<file path="src/rtl/program_sequencer_if.sv">
// Control/datapath bundle between the program sequencer and its
// surroundings: start/done handshake, ROM fetch, decoder hints, status.
interface program_sequencer_if #(
  parameter int pc_width    = 10,
  parameter int instr_width = 9,
  parameter int cnt_width   = 16
);
  logic                   start;
  logic [pc_width-1:0]    start_addr;
  logic [instr_width-1:0] instr_rdata;
  logic                   halt;
  logic                   mem_access;
  logic                   mem_ready;
  logic                   is_branch;
  logic                   branch_taken;
  logic [pc_width-1:0]    branch_target;
  logic [pc_width-1:0]    pc;
  logic [instr_width-1:0] instr;
  logic                   commit_en;
  logic                   busy;
  logic                   done;
  logic [cnt_width-1:0]   cycle_count;

  modport master (
    output start, start_addr, instr_rdata,
    output halt, mem_access, mem_ready,
    output is_branch, branch_taken, branch_target,
    input  pc, instr, commit_en,
    input  busy, done, cycle_count
  );

  modport slave (
    input  start, start_addr, instr_rdata,
    input  halt, mem_access, mem_ready,
    input  is_branch, branch_taken, branch_target,
    output pc, instr, commit_en,
    output busy, done, cycle_count
  );
endinterface

</file>
<file path="src/rtl/program_sequencer.sv">
// Multi-cycle fetch/load/exec sequencer: owns PC and instruction
// register, strobes commits, waits on memory, redirects on BEQ.
module program_sequencer #(
  parameter int pc_width    = 10,
  parameter int instr_width = 9,
  parameter int cnt_width   = 16
) (
  input logic                clk,
  input logic                reset,
  program_sequencer_if.slave bus
);

  typedef enum logic [2:0] {
    IDLE,
    FETCH,
    LOAD,
    EXEC,
    MEM_WAIT,
    HALTED
  } state_t;

  state_t                 state;
  state_t                 state_n;
  logic [pc_width-1:0]    pc_q;
  logic [pc_width-1:0]    pc_seq;
  logic [instr_width-1:0] ir_q;
  logic [cnt_width-1:0]   cnt_q;
  logic                   accept;
  logic                   commit;
  logic                   run;

  assign run = (state == FETCH) || (state == LOAD) ||
               (state == EXEC)  || (state == MEM_WAIT);

  // Sequential PC wraps naturally at the address width.
  assign pc_seq = (bus.is_branch && bus.branch_taken)
                ? bus.branch_target
                : pc_q + 1'b1;

  always_comb begin
    state_n = state;
    accept  = 1'b0;
    commit  = 1'b0;
    unique case (state)
      IDLE, HALTED: begin
        if (bus.start) begin
          accept  = 1'b1;
          state_n = FETCH;
        end
      end
      FETCH: state_n = LOAD;
      LOAD:  state_n = EXEC;
      EXEC: begin
        if (bus.halt) begin
          state_n = HALTED;
        end else if (bus.mem_access && !bus.mem_ready) begin
          state_n = MEM_WAIT;
        end else begin
          commit  = 1'b1;
          state_n = FETCH;
        end
      end
      MEM_WAIT: begin
        if (bus.mem_ready) begin
          commit  = 1'b1;
          state_n = FETCH;
        end
      end
      default: state_n = IDLE;
    endcase
  end

  always_ff @(posedge clk or posedge reset) begin
    if (reset) begin
      state <= IDLE;
    end else begin
      state <= state_n;
    end
  end

  always_ff @(posedge clk or posedge reset) begin
    if (reset) begin
      pc_q <= '0;
    end else if (accept) begin
      pc_q <= bus.start_addr;
    end else if (commit) begin
      pc_q <= pc_seq;
    end
  end

  always_ff @(posedge clk or posedge reset) begin
    if (reset) begin
      ir_q <= '0;
    end else if (state == LOAD) begin
      ir_q <= bus.instr_rdata;
    end
  end

  // Execution cycle counter saturates instead of wrapping.
  always_ff @(posedge clk or posedge reset) begin
    if (reset) begin
      cnt_q <= '0;
    end else if (accept) begin
      cnt_q <= '0;
    end else if (run && (cnt_q != '1)) begin
      cnt_q <= cnt_q + 1'b1;
    end
  end

  assign bus.pc          = pc_q;
  assign bus.instr       = ir_q;
  assign bus.commit_en   = commit;
  assign bus.busy        = run;
  assign bus.done        = (state == HALTED);
  assign bus.cycle_count = cnt_q;

endmodule

</file>
<file path="src/flat_wrapper.sv">
// flat-port wrapper written by rule: the top's interface ports become plain ports
module program_sequencer_flat 
#(
  parameter int pc_width    = 10,
  parameter int instr_width = 9,
  parameter int cnt_width   = 16
)
  (clk, reset, bus_start, bus_start_addr, bus_instr_rdata, bus_halt, bus_mem_access, bus_mem_ready, bus_is_branch, bus_branch_taken, bus_branch_target, bus_pc, bus_instr, bus_commit_en, bus_busy, bus_done, bus_cycle_count);
  program_sequencer_if #(.pc_width(pc_width), .instr_width(instr_width), .cnt_width(cnt_width)) bus_i ();
  input logic clk;
  input logic reset;
  input wire logic [$bits(bus_i.start)-1:0] bus_start;
  input wire logic [$bits(bus_i.start_addr)-1:0] bus_start_addr;
  input wire logic [$bits(bus_i.instr_rdata)-1:0] bus_instr_rdata;
  input wire logic [$bits(bus_i.halt)-1:0] bus_halt;
  input wire logic [$bits(bus_i.mem_access)-1:0] bus_mem_access;
  input wire logic [$bits(bus_i.mem_ready)-1:0] bus_mem_ready;
  input wire logic [$bits(bus_i.is_branch)-1:0] bus_is_branch;
  input wire logic [$bits(bus_i.branch_taken)-1:0] bus_branch_taken;
  input wire logic [$bits(bus_i.branch_target)-1:0] bus_branch_target;
  output wire logic [$bits(bus_i.pc)-1:0] bus_pc;
  output wire logic [$bits(bus_i.instr)-1:0] bus_instr;
  output wire logic [$bits(bus_i.commit_en)-1:0] bus_commit_en;
  output wire logic [$bits(bus_i.busy)-1:0] bus_busy;
  output wire logic [$bits(bus_i.done)-1:0] bus_done;
  output wire logic [$bits(bus_i.cycle_count)-1:0] bus_cycle_count;
  assign bus_i.start = bus_start;
  assign bus_i.start_addr = bus_start_addr;
  assign bus_i.instr_rdata = bus_instr_rdata;
  assign bus_i.halt = bus_halt;
  assign bus_i.mem_access = bus_mem_access;
  assign bus_i.mem_ready = bus_mem_ready;
  assign bus_i.is_branch = bus_is_branch;
  assign bus_i.branch_taken = bus_branch_taken;
  assign bus_i.branch_target = bus_branch_target;
  assign bus_pc = bus_i.pc;
  assign bus_instr = bus_i.instr;
  assign bus_commit_en = bus_i.commit_en;
  assign bus_busy = bus_i.busy;
  assign bus_done = bus_i.done;
  assign bus_cycle_count = bus_i.cycle_count;
  program_sequencer #(.pc_width(pc_width), .instr_width(instr_width), .cnt_width(cnt_width)) u_core (.clk(clk), .reset(reset), .bus(bus_i));
endmodule
</file>
<file path="config.mk">
export PLATFORM = asap7
export DESIGN_NAME = program_sequencer_flat
export DESIGN_NICKNAME = d
export VERILOG_FILES = /design/src/rtl/program_sequencer_if.sv /design/src/rtl/program_sequencer.sv /design/src/flat_wrapper.sv
export SDC_FILE = /design/constraint.sdc
export NUM_CORES = 1
export LEC_CHECK = 0
export BUFFER_PORTS_ARGS = -buffer_cell BUFx3_ASAP7_75t_R
export CAP_MARGIN = 40
export CORE_ASPECT_RATIO = 0.75
export CORE_MARGIN = 1
export CORE_UTILIZATION = 54
export CORNER = BC
export CTS_CLUSTER_SIZE = 8
export DETAILED_ROUTE_END_ITERATION = 12
export PLACE_DENSITY = 0.82
export SLEW_MARGIN = 20
export SYNTH_ARGS = -nofsm -noshare
export SYNTH_HDL_FRONTEND = slang
export SYNTH_SLANG_ARGS = --single-unit
export TNS_END_PERCENT = 5
</file>
<file path="constraint.sdc">
# times in ps, capacitances in fF
create_clock -name clk -period 233 [get_ports clk]
set_clock_uncertainty 5 [all_clocks]
set_input_delay 23.3 -clock clk [delete_from_list [all_inputs] [get_ports clk]]
set_output_delay 23.3 -clock clk [all_outputs]
set_load 1 [all_outputs]
</file>
# After elaboration in Yosys (flattened, before gate mapping)
# Cells that the tools add are included.
# totals
reg_bits	38
out_inout_bits	38
inputBits	37
# classes
eq_ne	8
add_sub_neg	2
reduce_logical	12
mux	16
# ops
cell	count
16-bit two-way mux	2
10-bit two-way mux	3
16-bit by 1-bit adder with 16-bit output (second input constant)	1
16-bit inequality test (second input constant)	1
3-bit case mux with 5 select lines	1
3-bit two-way mux	4
10-bit by 1-bit adder with 10-bit output (second input constant)	1
3-bit by 2-bit == test with 1-bit output (second input constant)	2
3-bit == test (second input constant)	2
1-bit two-way mux	5
2-bit inequality test (second input constant)	2
2-bit nonzero test	2
3-bit by 1-bit == test with 1-bit output (second input constant)	1
1-bit logical AND	3
3-bit zero test	1
1-bit logical OR	3
1-bit case mux with 2 select lines	1
2-bit AND reduction	1
2-bit OR reduction	1
1-bit zero test	1

# Longest topological paths before layout
# Gate-level depths: netlist of the first run.
# logic_depth
depth_word	7
ltp_mapped	8

# Worst setup path before layout of the first run
# No wires, ideal clock.
# synth_timing
path_type	register -> register
startpoint	register u_core.cnt_q[3] (netlist: u_core.bus.cycle_count[3])
endpoint	register u_core.cnt_q[3] (netlist: u_core.bus.cycle_count[3])
path_slack_ps	15.6
t_required_ps	222.1
n_path_buf	1
arrival_time_ps	206.5
stages_incl_launch_ff	7
cell_sequence	DFFASRHQNx1 OR5x2 OR4x2 NAND2x2 BUFx12f OAI21x1 OA211x2
# synth_between
elab_chain_len	3
word_cells_on_any_way	6
cone_classes	add/sub (1); eq/ne (1); mux (2); reduce/logical (2)
# synth_lines
element	line	source
from (decl)	program_sequencer.sv:27	logic [cnt_width-1:0] cnt_q;
from (signal assigned)	program_sequencer.sv:106	cnt_q <= cnt_q + 1'b1;
16-bit by 1-bit adder with 16-bit output or 16-bit inequality test (tied branches)	program_sequencer.sv:106, program_sequencer.sv:105	
16-bit two-way mux or 1-bit logical AND (tied branches)	program_sequencer.sv:105	end else if (run && (cnt_q != '1)) begin
16-bit two-way mux or 2-bit nonzero test (tied branches)	-	
# Several ways; a longest one is shown, not always the timed one. The select of a mux whose other input is x is not followed.
# A chain may end at the register's enable or synchronous reset.

# Worst setup path after layout of the first run
# layout_timing
startpoint	register u_core.state[1]
endpoint	output port bus_commit_en
# layout_between
elab_chain_len	2
word_cells_on_any_way	3
cone_classes	eq/ne (2); mux (1)
# layout_lines
element	line	source
from (decl)	program_sequencer.sv:22	state_t state;
from (signal assigned)	program_sequencer.sv:77	state <= state_n;
3-bit == test or 3-bit by 2-bit == test with 1-bit output (tied branches)	program_sequencer.sv:44	unique case (state)
1-bit case mux with 2 select lines (*)	program_sequencer.sv:44	
to (decl)	flat_wrapper.sv:23	output wire logic [$bits(bus_i.commit_en)-1:0] bus_commit_en;
# Every way passes the cells marked *; elsewhere a longest branch is shown, timed or not.

==> flow_metrics.py, run 1 <==
metrics = {
    "status": {
        "run_status": "completed",
    },
    "timing": {
        "period_utilization_pct": 95.4,
        "max-slew-margin-rel_pct": 73.2,
        "drv_slew": 0,
        "grt_setup_unrepaired": "no",
        "maximum_clock_rate_mhz": 4500,
        "final-hold-violation-count": 0,
        "setup_viol": 0,
        "totalNegativeSetupSlack_ps": 0,
        "final.min_clock_period_ps": 222,
        "worstMarginPinSlew_ps": 85.7,
    },
    "place": {
        "io_buffer_count": 74,
        "hpwl_um": 597,
        "numPlacedInstances": 435,
        "place.gp.congestion": 0.622,
    },
    "drt": {
        "wl_per_cell_um": 1.64,
        "detailroute.via_count": 3063,
        "route.layer.m2.wl_um": 262,
        "drt_iter0_markers": 81,
        "total_length_of_routed_m3_wires_um": 363,
        "antenna_left": 0,
        "detailroute.wirelength.m4_um": 112,
        "drt_first_pass_iters": 3,
        "detail_route.vias_per_cell": 6.46,
        "drc": 0,
        "finalWirelength_um": 777,
        "top_layer": "M5",
    },
    "critical_path": {
        "crit_type": "register to primary output",
        "crit_path_start_kind": "register",
        "worst-r2r-setup-slack_ps": 13,
        "critPathArrivalTime_ps": 194,
        "required_ps": 205,
        "critical_path.endpoint_type": "primary output",
        "worst-r2r-cell-count": 6,
        "crit_path_max_fanout": 9,
    },
    "layout": {
        "post_route_cells_drive_above_1_share_pct": 44.6,
        "commonest_cells_after_routing_fill_and_taps_aside": "102 x BUFx3_ASAP7_75t_R, 45 x INVx1_ASAP7_75t_R, 38 x DFFASRHQNx1_ASAP7_75t_R, 38 x TIEHIx1_ASAP7_75t_R, 30 x BUFx2_ASAP7_75t_R",
        "area.growth.synth_to_final_pct": 38.2,
        "layout.cells.most_common": "BUFx3_ASAP7_75t_R",
        "final_instance_count_excl_fillers": 474,
        "diodes_inserted": 0,
        "finish.net_count": 460,
    },
    "synthesis": {
        "synth_compound_gate_area_share_pct": 23.2,
        "post_synth_xor_area_fraction_pct": 3.19,
        "post_synthesis_share_of_cell_area_spent_on_full_adders_half_adders_and_majority_gates_pct": 0,
        "synthesis.area_sq_um": 35.2,
        "synth_cells": 265,
        "synth_comb_area_leader": "simple AND/OR/NAND/NOR gates",
        "ys_seq_area_share_pct": 40.9,
        "synthDistinctLibCells": 35,
        "post_synth_and_or_nand_nor_area_fraction_pct": 23.6,
        "post_synth.cell_area_avg_sq_um": 0.133,
        "ys_warn_count": 1,
        "yosys_register_bits": 38,
    },
    "grt": {
        "grt_pass1_wl_mm": 1.25,
        "grt_pass1_vias": 2851,
        "groute.usage.overall_pct": 9.63,
        "globalRouteOverflowTotal": 0,
        "grt_start_max_net_pins": 39,
    },
    "clock_network": {
        "h-tree-depth": 2,
        "cts_max_path_buffers": 2,
        "worstSkewPairLatency_ps": 40,
        "clock_tree_from_tritoncts": "built",
        "cts.clk_slew.worst_paths_ps": 27,
        "tritoncts.num_buffers": 5,
        "numClockSinks": 38,
        "clock_tree.root_cell": "BUFx2_ASAP7_75t_R",
    },
    "floorplanning": {
        "die_width_um": 11.3,
        "start_util_pct": 56.2,
        "die-area_sq_um": 102,
        "die_h_um": 9.00,
        "floorplan.rows": 25,
        "floorplan.io_pins": 75,
        "core_area_sq_um": 62.7,
    },
    "pwr": {
        "switching_share_pct": 39.7,
        "power.leakage_nw": 27.5,
        "vdd_ir_max_uv": 10800,
        "pwr-share-seq_pct": 26.0,
        "pwr-share-comb_pct": 65.0,
        "p_per_area_nw_per_um2": 34800,
        "intPower_w": 0.00102,
        "switching_power_w": 0.000674,
        "clock_power_share_pct": 9.0,
    },
    "worst_hold_path": {
        "worstHoldPathCells": 3,
        "timing.hold.worst.class": "primary input to register",
    },
    "job": {
        "drv_cap": 0,
    },
}
## layer usage
layer / vias up / GRT usage [%]
M1: 1181 / -
M2: 1578 / 21.6
M3: 251 / 18.6
M4: 53 / 3.90
M5: 0 / 3.21
M6: 0 / 0
M7: - / 0
## cells by family after synthesis
group	after synthesis
AO/OA/AOI/OAI	73
other	1
XOR/XNOR	7
buffers and inverters	59
flip-flops	38
AND/OR/NAND/NOR	87
## power by group through the flow
stage / logic, W / registers, W / clock network, W
floorplan: 0.000782 / 0.000457 / 0
global placement: 0.00102 / 0.000450 / 0
detailed placement: 0.00103 / 0.000453 / 0
CTS: 0.00107 / 0.000441 / 0.000154
global route: 0.00114 / 0.000447 / 0.000161
finish: 0.00110 / 0.000441 / 0.000153
## synthesized netlist by cell type, drive strengths merged
| library cell | n | area share [%] |
|---|---|---|
| AND3 | 15 | 3.7 |
| AO22 | 4 | 1.5 |
| OR4 | 9 | 2.7 |
| NOR2 | 3 | 0.75 |
| OR3 | 21 | 5.3 |
| OA211 | 9 | 3.0 |
| INV | 47 | 6.0 |
| OR2 | 7 | 1.9 |
| AOI221 | 2 | 1.2 |
| NOR3 | 2 | 0.91 |
| OR5 | 4 | 1.4 |
| AOI21 | 4 | 1.3 |
| AO32 | 2 | 0.66 |
| XNOR2 | 6 | 2.7 |
| NAND3 | 1 | 0.46 |
| NAND2 | 19 | 4.9 |
| AOI211 | 1 | 0.50 |
| AOI22 | 1 | 0.41 |
| AO21 | 16 | 4.0 |
| DFFASRHQN | 38 | 41 |
| TIEHI | 1 | 0.12 |
| AND2 | 6 | 1.5 |
| OA21 | 18 | 5.2 |
| AO221 | 2 | 0.83 |
| BUF | 12 | 3.0 |
| XOR2 | 1 | 0.46 |
| OAI21 | 14 | 4.6 |
## worst paths after layout
check	from	to
min reg2reg	u_core.bus.cycle_count[15]	u_core.bus.cycle_count[15]
min in group asynchronous	reset	u_core.bus.pc[8]
max reg2reg	u_core.bus.cycle_count[1]	u_core.bus.cycle_count[3]
min	bus_start	u_core.state[2]
max in group asynchronous	reset	u_core.bus.cycle_count[13]
max	u_core.state[1]	bus_commit_en
## cell type report
class / instances / area [sq um]
clock buffers: 7 / 0.671
clock inverters: 1 / 0.102
fillers: 311 / 14.0
inverters: 47 / 2.14
multi-input cells: 167 / 17.6
flip-flops and latches: 38 / 14.4
well taps: 50 / 1.46
tie cells: 38 / 1.66
repair buffers: 126 / 10.7
## per-stage QoR
stage / total power [W] / utilization, % / setup WS (ps) / instance area, sq um / hold slack [ps]
after floorplan: 0.00124 / - / 15.6 / 36.8 / 22.0
after global placement: 0.00147 / 72.7 / 13.9 / 45.5 / 33.0
after detailed placement: 0.00148 / 72.7 / 10.8 / 45.5 / 33.3
after CTS: 0.00167 / 76.7 / 6.90 / 48.1 / 0.233
after global routing: 0.00175 / 77.7 / 5.14 / 48.7 / 0.0496
final: 0.00170 / 77.7 / 10.8 / 48.7 / 1.35
## flip-flops by register name (all words and copies together) (netlist names)
name                    flops
u_core.bus.cycle_count     16
u_core.bus.instr            9
u_core.bus.pc              10
u_core.state                3
## what timing repair did
action / 4_1_cts / 5_1_grt
pin swaps: 0 / 1
gates resized for setup: 1 / 0
endpoints found under the setup margin: 1 / 1
gates cloned: 0 / 0
hold buffers: 19 / 5
endpoints found under the hold margin: 17 / 5
setup buffers: 4 / 3
## worst max-delay path: stages, from the launching register on
cell,delay [ps]
DFFASRHQNx1_ASAP7_75t_R,47
BUFx3_ASAP7_75t_R,22
INVx1_ASAP7_75t_R,12
OR4x1_ASAP7_75t_R,29
OA21x2_ASAP7_75t_R,17
INVx3_ASAP7_75t_R,11
BUFx3_ASAP7_75t_R,15
Note: power is estimated with default switching activity, not from simulation.
==> inputs of run 2 (changes only) <==
- ABC_AREA: unset -> 1
- CORE_UTILIZATION: 54 -> 55
==> run 2 against run 1 <==
Against the previous run:
- die area increased by 10%
- total power increased by 0.63%
- maximum frequency increased by 3.1%
- critical path depth decreased by 1
- sequential cell count unchanged
- critical endpoint unchanged
- critical path type unchanged
- register-to-register slack improved by 5 ps
==> flow_metrics.py, run 2 <==
metrics = {
    "layout": {
        "final_cell_area_sq_um": 51.5,
        "layout.cells.most_common": "BUFx3_ASAP7_75t_R",
        "commonest_cells_after_routing_fill_and_taps_aside": "84 x BUFx3_ASAP7_75t_R, 57 x NAND2x1_ASAP7_75t_R, 46 x INVx1_ASAP7_75t_R",
        "final_instance_count_excl_fillers": 497,
        "finish.net_count": 480,
        "largest_register_ff_count": 16,
        "post_route_cells_drive_above_1_share_pct": 32.5,
        "area.growth.synth_to_final_pct": 27.5,
        "diodes_inserted": 0,
        "fillCellCount": 389,
    },
    "synthesis": {
        "synth-async-reset-ratio_pct": 100,
        "synthDistinctLibCells": 31,
        "ys_warn_count": 1,
        "synth_cells": 312,
        "ys_seq_area_share_pct": 35.7,
        "postSynth.topFlopCell": "DFFASRHQNx1_ASAP7_75t_R",
        "synth.largest_area_cell": "DFFASRHQNx1_ASAP7_75t_R",
        "synth_top_cells_by_count": "57 x NAND2x1_ASAP7_75t_R, 46 x INVx1_ASAP7_75t_R, 38 x DFFASRHQNx1_ASAP7_75t_R",
        "yosys_register_bits": 38,
        "post_synth.cell_area_avg_sq_um": 0.129,
        "yosys.area.top_type_share_pct": 35.7,
        "synth_most_common_cell": "NAND2x1_ASAP7_75t_R",
        "main_area_contributors_after_synthesis": "DFFASRHQNx1_ASAP7_75t_R 36%, NAND2x1_ASAP7_75t_R 12%, OAI21x1_ASAP7_75t_R 5.8%",
        "synthesis.area_sq_um": 40.4,
    },
    "pwr": {
        "p_per_area_nw_per_um2": 33100,
        "power.leakage_nw": 27.2,
        "vdd_ir_max_uv": 9890,
    },
    "place": {
        "hpwl_um": 630,
        "placed_cell_area_sq_um": 50.2,
        "io_buffer_count": 74,
        "numPlacedInstances": 479,
        "place.gp.congestion": 0.544,
        "setup_slack_after_placement_ps": 23.6,
    },
    "clock_network": {
        "worstSkewPairLatency_ps": 38,
        "cts_max_path_buffers": 2,
        "clock_tree.root_cell": "BUFx2_ASAP7_75t_R",
        "cts-resized-gates": 0,
        "cts.clk_slew.worst_paths_ps": 25,
        "h-tree-depth": 2,
        "numClockSinks": 38,
        "clock_tree_from_tritoncts": "built",
        "tritoncts.num_buffers": 5,
    },
    "worst_hold_path": {
        "timing.hold.worst.class": "primary input to register",
        "worstHoldPathCells": 4,
    },
    "critical_path": {
        "crit_path_top_delay_cell": "DFFASRHQNx1_ASAP7_75t_R",
        "worst-path-stages": 5,
        "regToRegEndpoint": "u_core.bus.cycle_count[5]",
        "path_delay_family": "flip-flops",
        "critical_path.max_stage_delay_ps": 65,
        "crit_path_start_kind": "register",
        "critical_path.endpoint_type": "primary output",
        "critPathArrivalTime_ps": 187,
        "crit_path_cell_trace": "INVx2 > NOR2x1 > NAND2x1 > OAI22x1 > BUFx3",
        "worst-r2r-setup-slack_ps": 18,
        "critical_path.endpoint": "bus_commit_en",
        "required_ps": 205,
        "worst-r2r-cell-count": 6,
        "crit_path_start": "u_core.state[2]",
        "cp_num_buf_inv": 2,
        "crit_path_max_fanout": 6,
        "crit_type": "register to primary output",
        "regToRegStartpoint": "u_core.state[2]",
    },
    "timing": {
        "final.min_clock_period_ps": 215,
        "fin_hold_ws_ps": 0.941,
        "maximum_clock_rate_mhz": 4640,
        "final-hold-violation-count": 0,
        "worst_slack_ps": 17.6,
        "worstMarginPinSlew_ps": 92.2,
        "drv_slew": 0,
        "period_utilization_pct": 92.5,
        "max-slew-margin-rel_pct": 71.2,
        "grt_setup_unrepaired": "no",
        "setup_viol": 0,
        "totalNegativeSetupSlack_ps": 0,
    },
    "grt": {
        "grt_pass1_vias": 3060,
        "grt_start_max_net_pins": 39,
        "grt_pass1_wl_mm": 1.34,
        "globalRouteOverflowTotal": 0,
        "groute.usage.overall_pct": 9.24,
    },
    "drt": {
        "drc": 0,
        "wl_per_cell_um": 1.60,
        "total_length_of_routed_m3_wires_um": 369,
        "finalWirelength_um": 793,
        "detail_route.vias_per_cell": 6.18,
        "antenna_left": 0,
        "detailroute.wirelength.m4_um": 99,
        "detailroute.via_count": 3069,
        "route.layer.m2.wl_um": 284,
        "drt_first_pass_iters": 3,
        "drt_iter0_markers": 68,
    },
    "floorplanning": {
        "die_width_um": 11.9,
        "core_area_sq_um": 71.6,
        "die_h_um": 9.42,
        "start_util_pct": 56.4,
        "floorplan.rows": 27,
        "die-area_sq_um": 112,
        "floorplan.io_pins": 75,
    },
    "job": {
        "drv_cap": 0,
    },
    "status": {
        "run_status": "completed",
    },
}
[run 2: cell count changes after synthesis, sizes merged, moves of 6 or more]
cell   previous run  this run
AOI21             4        14
NAND2            19        60
NOR2              3        30
OA21             18         4
OA211             9         0
OAI21            14        20
OAI22             0        10
OR3              21         0
OR4               9         1
XOR2              1        10
[run 2: through the flow]
step | utilization, % | power, W
floorplan | - | 0.00134
global placement | 70.0 | 0.00158
detailed placement | 70.0 | 0.00160
CTS | 71.9 | 0.00171
global route | 71.9 | 0.00177
finish | 71.9 | 0.00171
[run 2: final cells by class]
cell class | count | area [sq um] | share of cell area (%)
Clock buffer | 7 | 0.510 | 0.991
Inverter | 50 | 2.29 | 4.45
Tie cell | 38 | 1.66 | 3.23
Timing Repair Buffer | 96 | 8.30 | 16.1
Sequential cell | 38 | 14.4 | 28.0
Tap cell | 54 | 1.57 | 3.06
Multi-Input combinational cell | 214 | 22.8 | 44.2
[run 2: worst min-delay path, cell delays in order]
cell	delay, ps
BUFx3_ASAP7_75t_R	9
AND2x2_ASAP7_75t_R	13
AOI21x1_ASAP7_75t_R	6
OAI21x1_ASAP7_75t_R	7
[run 2: cells by family after synthesis]
family | synth area share [%]
and+or+nand+nor | 31.0
AOI/OAI and AO/OA | 20.5
buffers and inverters | 7.90
DFF | 35.7
xor gates and xnor gates | 4.76
other | 0.108
[run 2: worst min-delay path by stage]
stage	start	endpoint	slack (ps)
finish	bus_start_addr[2]	u_core.bus.pc[2]	0.9
global route	bus_start_addr[2]	u_core.bus.pc[2]	0.6
CTS	bus_start_addr[2]	u_core.bus.pc[2]	0.4
detailed placement	bus_start	u_core.state[0]	28
global placement	bus_start	u_core.state[0]	28
floorplan	bus_start	u_core.state[0]	13
[run 2: where the power goes]
part	total, W	switching, W	internal, W
Clock	0.000117	0.0000769	0.0000400
Sequential	0.000491	0.000116	0.000375
Combinational	0.00110	0.000603	0.000496
[run 2: metal layers]
metal / vias to the layer above / GRT usage, % / share of wire [%]
M4: 48 / 4.03 / 12
M7: - / 0 / 0
M1: 1214 / - / -
M3: 197 / 17.5 / 47
M5: 0 / 3.11 / 5.0
M2: 1610 / 20.7 / 36
M6: 0 / 0 / 0
[run 2: repair_timing]
action	in CTS	in global routing
setup buffers	0	0
hold buffers	11	0
hold endpoints to repair	10	0
==> inputs of run 3 (changes only) <==
- CAP_MARGIN: 40 -> 20
- PLACE_DENSITY: 0.82 -> 0.91
==> run 3 against run 2 <==
Against the previous run:
- worst setup slack worse by 6.6 ps
- utilization fell by 0.35 points
- hold slack got worse by 0.58 ps
- cell count down 0.40%
- sequential share of layout area increased by 0.14 points
- total power down 0.79%
- sequential cell count stayed put
- largest power group unchanged
- sequential power increased by 3%
==> flow_metrics.py, run 3 (synthesized netlist as in run 2, its figures left out) <==
metrics = {
    "status": {
        "run_status": "completed",
    },
    "layout": {
        "largest_register_ff_count": 16,
        "fillCellCount": 403,
        "post_route_cells_drive_above_1_share_pct": 32.2,
        "commonest_cells_after_routing_fill_and_taps_aside": "80 x BUFx3_ASAP7_75t_R, 57 x NAND2x1_ASAP7_75t_R, 46 x INVx1_ASAP7_75t_R",
        "diodes_inserted": 0,
        "finish.net_count": 477,
        "layout.cells.most_common": "BUFx3_ASAP7_75t_R",
        "postLayoutCoreUtil_pct": 71.5,
        "area.growth.synth_to_final_pct": 26.9,
    },
    "pwr": {
        "vdd_ir_max_uv": 8500,
        "power.leakage_nw": 26.8,
        "p_per_area_nw_per_um2": 33000,
    },
    "floorplanning": {
        "floorplan.io_pins": 75,
        "start_util_pct": 56.4,
        "core_area_sq_um": 71.6,
        "die_h_um": 9.42,
        "floorplan.rows": 27,
        "die_width_um": 11.9,
        "die-area_sq_um": 112,
    },
    "critical_path": {
        "critical_path.max_stage_delay_ps": 68,
        "crit_path_cell_trace": "AND2x4 > NAND2x1 > AOI21x1 > AOI21x1 > INVx4 > OAI22x1",
        "crit_path_max_fanout": 11,
        "crit_path_start": "u_core.state[0]",
        "critPathArrivalTime_ps": 243,
        "crit_path_top_delay_cell": "DFFASRHQNx1_ASAP7_75t_R",
        "crit_type": "register to register",
        "path_delay_family": "flip-flops",
        "cp_num_buf_inv": 1,
        "cpMostUsedCell": "AOI21x1_ASAP7_75t_R",
        "regToRegStartpoint": "u_core.state[0]",
        "critical_path.endpoint_type": "register",
        "crit_path_start_kind": "register",
        "required_ps": 254,
        "worst-r2r-cell-count": 6,
        "regToRegEndpoint": "u_core.bus.cycle_count[4]",
        "worst-r2r-setup-slack_ps": 11,
    },
    "drt": {
        "route.layer.m2.wl_um": 296,
        "antenna_left": 0,
        "finalWirelength_um": 772,
        "detail_route.vias_per_cell": 6.24,
        "detailroute.via_count": 3087,
        "total_length_of_routed_m3_wires_um": 356,
        "drc": 0,
        "detailroute.wirelength.m4_um": 87,
        "drt_first_pass_iters": 2,
        "drt_iter0_markers": 41,
        "wl_per_cell_um": 1.56,
    },
    "grt": {
        "globalRouteOverflowTotal": 0,
        "grt_pass1_wl_mm": 1.28,
        "grt_pass1_vias": 2958,
        "grt_start_max_net_pins": 39,
        "groute.usage.overall_pct": 8.72,
    },
    "timing": {
        "totalNegativeSetupSlack_ps": 0,
        "final-hold-violation-count": 0,
        "grt_setup_unrepaired": "no",
        "drv_slew": 0,
        "final.min_clock_period_ps": 222,
        "period_utilization_pct": 95.3,
        "max-slew-margin-rel_pct": 73.2,
        "worstMarginPinSlew_ps": 85.8,
        "maximum_clock_rate_mhz": 4500,
        "setup_viol": 0,
    },
    "clock_network": {
        "post-cts-setup-buffers": 0,
        "worstSkewPairLatency_ps": 40,
        "clock_tree.root_cell": "BUFx2_ASAP7_75t_R",
        "cts-resized-gates": 0,
        "tritoncts.num_buffers": 5,
        "clock_tree_from_tritoncts": "built",
        "numClockSinks": 38,
        "cts.clk_slew.worst_paths_ps": 30,
        "h-tree-depth": 2,
        "cts_max_path_buffers": 2,
    },
    "place": {
        "io_buffer_count": 74,
        "hpwl_um": 632,
        "place.gp.congestion": 0.570,
    },
    "job": {
        "drv_cap": 0,
    },
    "worst_hold_path": {
        "timing.hold.worst.class": "primary input to asynchronous set/reset pin",
    },
}
-- run 3: cell count changes in the layout (fill, tap and decap cells not counted), sizes merged --
| cell | before | now |
|---|---|---|
| BUF | 103 | 98 |
| INV | 50 | 53 |
-- run 3: through the flow --
step                hold slack (ps)  total power [W]  instance area [sq um]  cells  setup WS, ps
global placement               28.4          0.00155                   49.7    474          23.0
global route                 0.0586          0.00176                   51.2    495          3.00
detailed placement             28.1          0.00157                   49.7    474          17.5
CTS                           0.186          0.00170                   51.2    494          11.9
finish                        0.362          0.00169                   51.2    495          11.0
floorplan                      13.4          0.00134                   42.0    349          22.0
-- run 3: how the worst max path moves through the flow --
stage                                       to  slack [ps]  cells past startpoint
detailed placement  u_core.bus.cycle_count[10]          17                      6
global placement    u_core.bus.cycle_count[10]          23                      6
CTS                              bus_commit_en          12                      5
finish               u_core.bus.cycle_count[4]          11                      6
floorplan           u_core.bus.cycle_count[10]          22                      8
global route        u_core.bus.cycle_count[10]           3                      6
-- run 3: worst min-delay path, stage by stage --
cell and delay [ps]:
BUFx3_ASAP7_75t_R 10, INVx1_ASAP7_75t_R 5, BUFx3_ASAP7_75t_R 37
-- run 3: timing repair --
action                                 in CTS  in global routing
setup endpoints to repair                   0                  0
hold buffers                               12                  1
endpoints found under the hold margin      11                  1
-- run 3: layer usage --
metal,vias to the layer above,GRT usage [%],part of all wire (%)
M6,0,0,0
M1,1209,-,-
M4,47,3.44,11
M5,0,2.24,4.0
M7,-,0,0
M2,1640,20.2,38
M3,191,16.9,46
-- run 3: area by class of cell --
type,count,area (sq um),share of cell area (%)
Clock inverter,3,0.248,0.484
Tie cell,38,1.66,3.24
Clock buffer,5,0.365,0.711
Timing Repair Buffer,93,7.95,15.5
Tap cell,54,1.57,3.07
Inverter,50,2.29,4.47
Multi-Input combinational cell,214,22.8,44.4
Sequential cell,38,14.4,28.1
-- run 3: power breakdown --
part	leakage [nW]	internal (W)	total (W)	switching [W]
Clock	0.397	0.0000379	0.000128	0.0000903
Combinational	22.3	0.000477	0.00106	0.000581
Sequential	4.14	0.000375	0.000507	0.000132
Total	26.8	0.000890	0.00169	0.000803
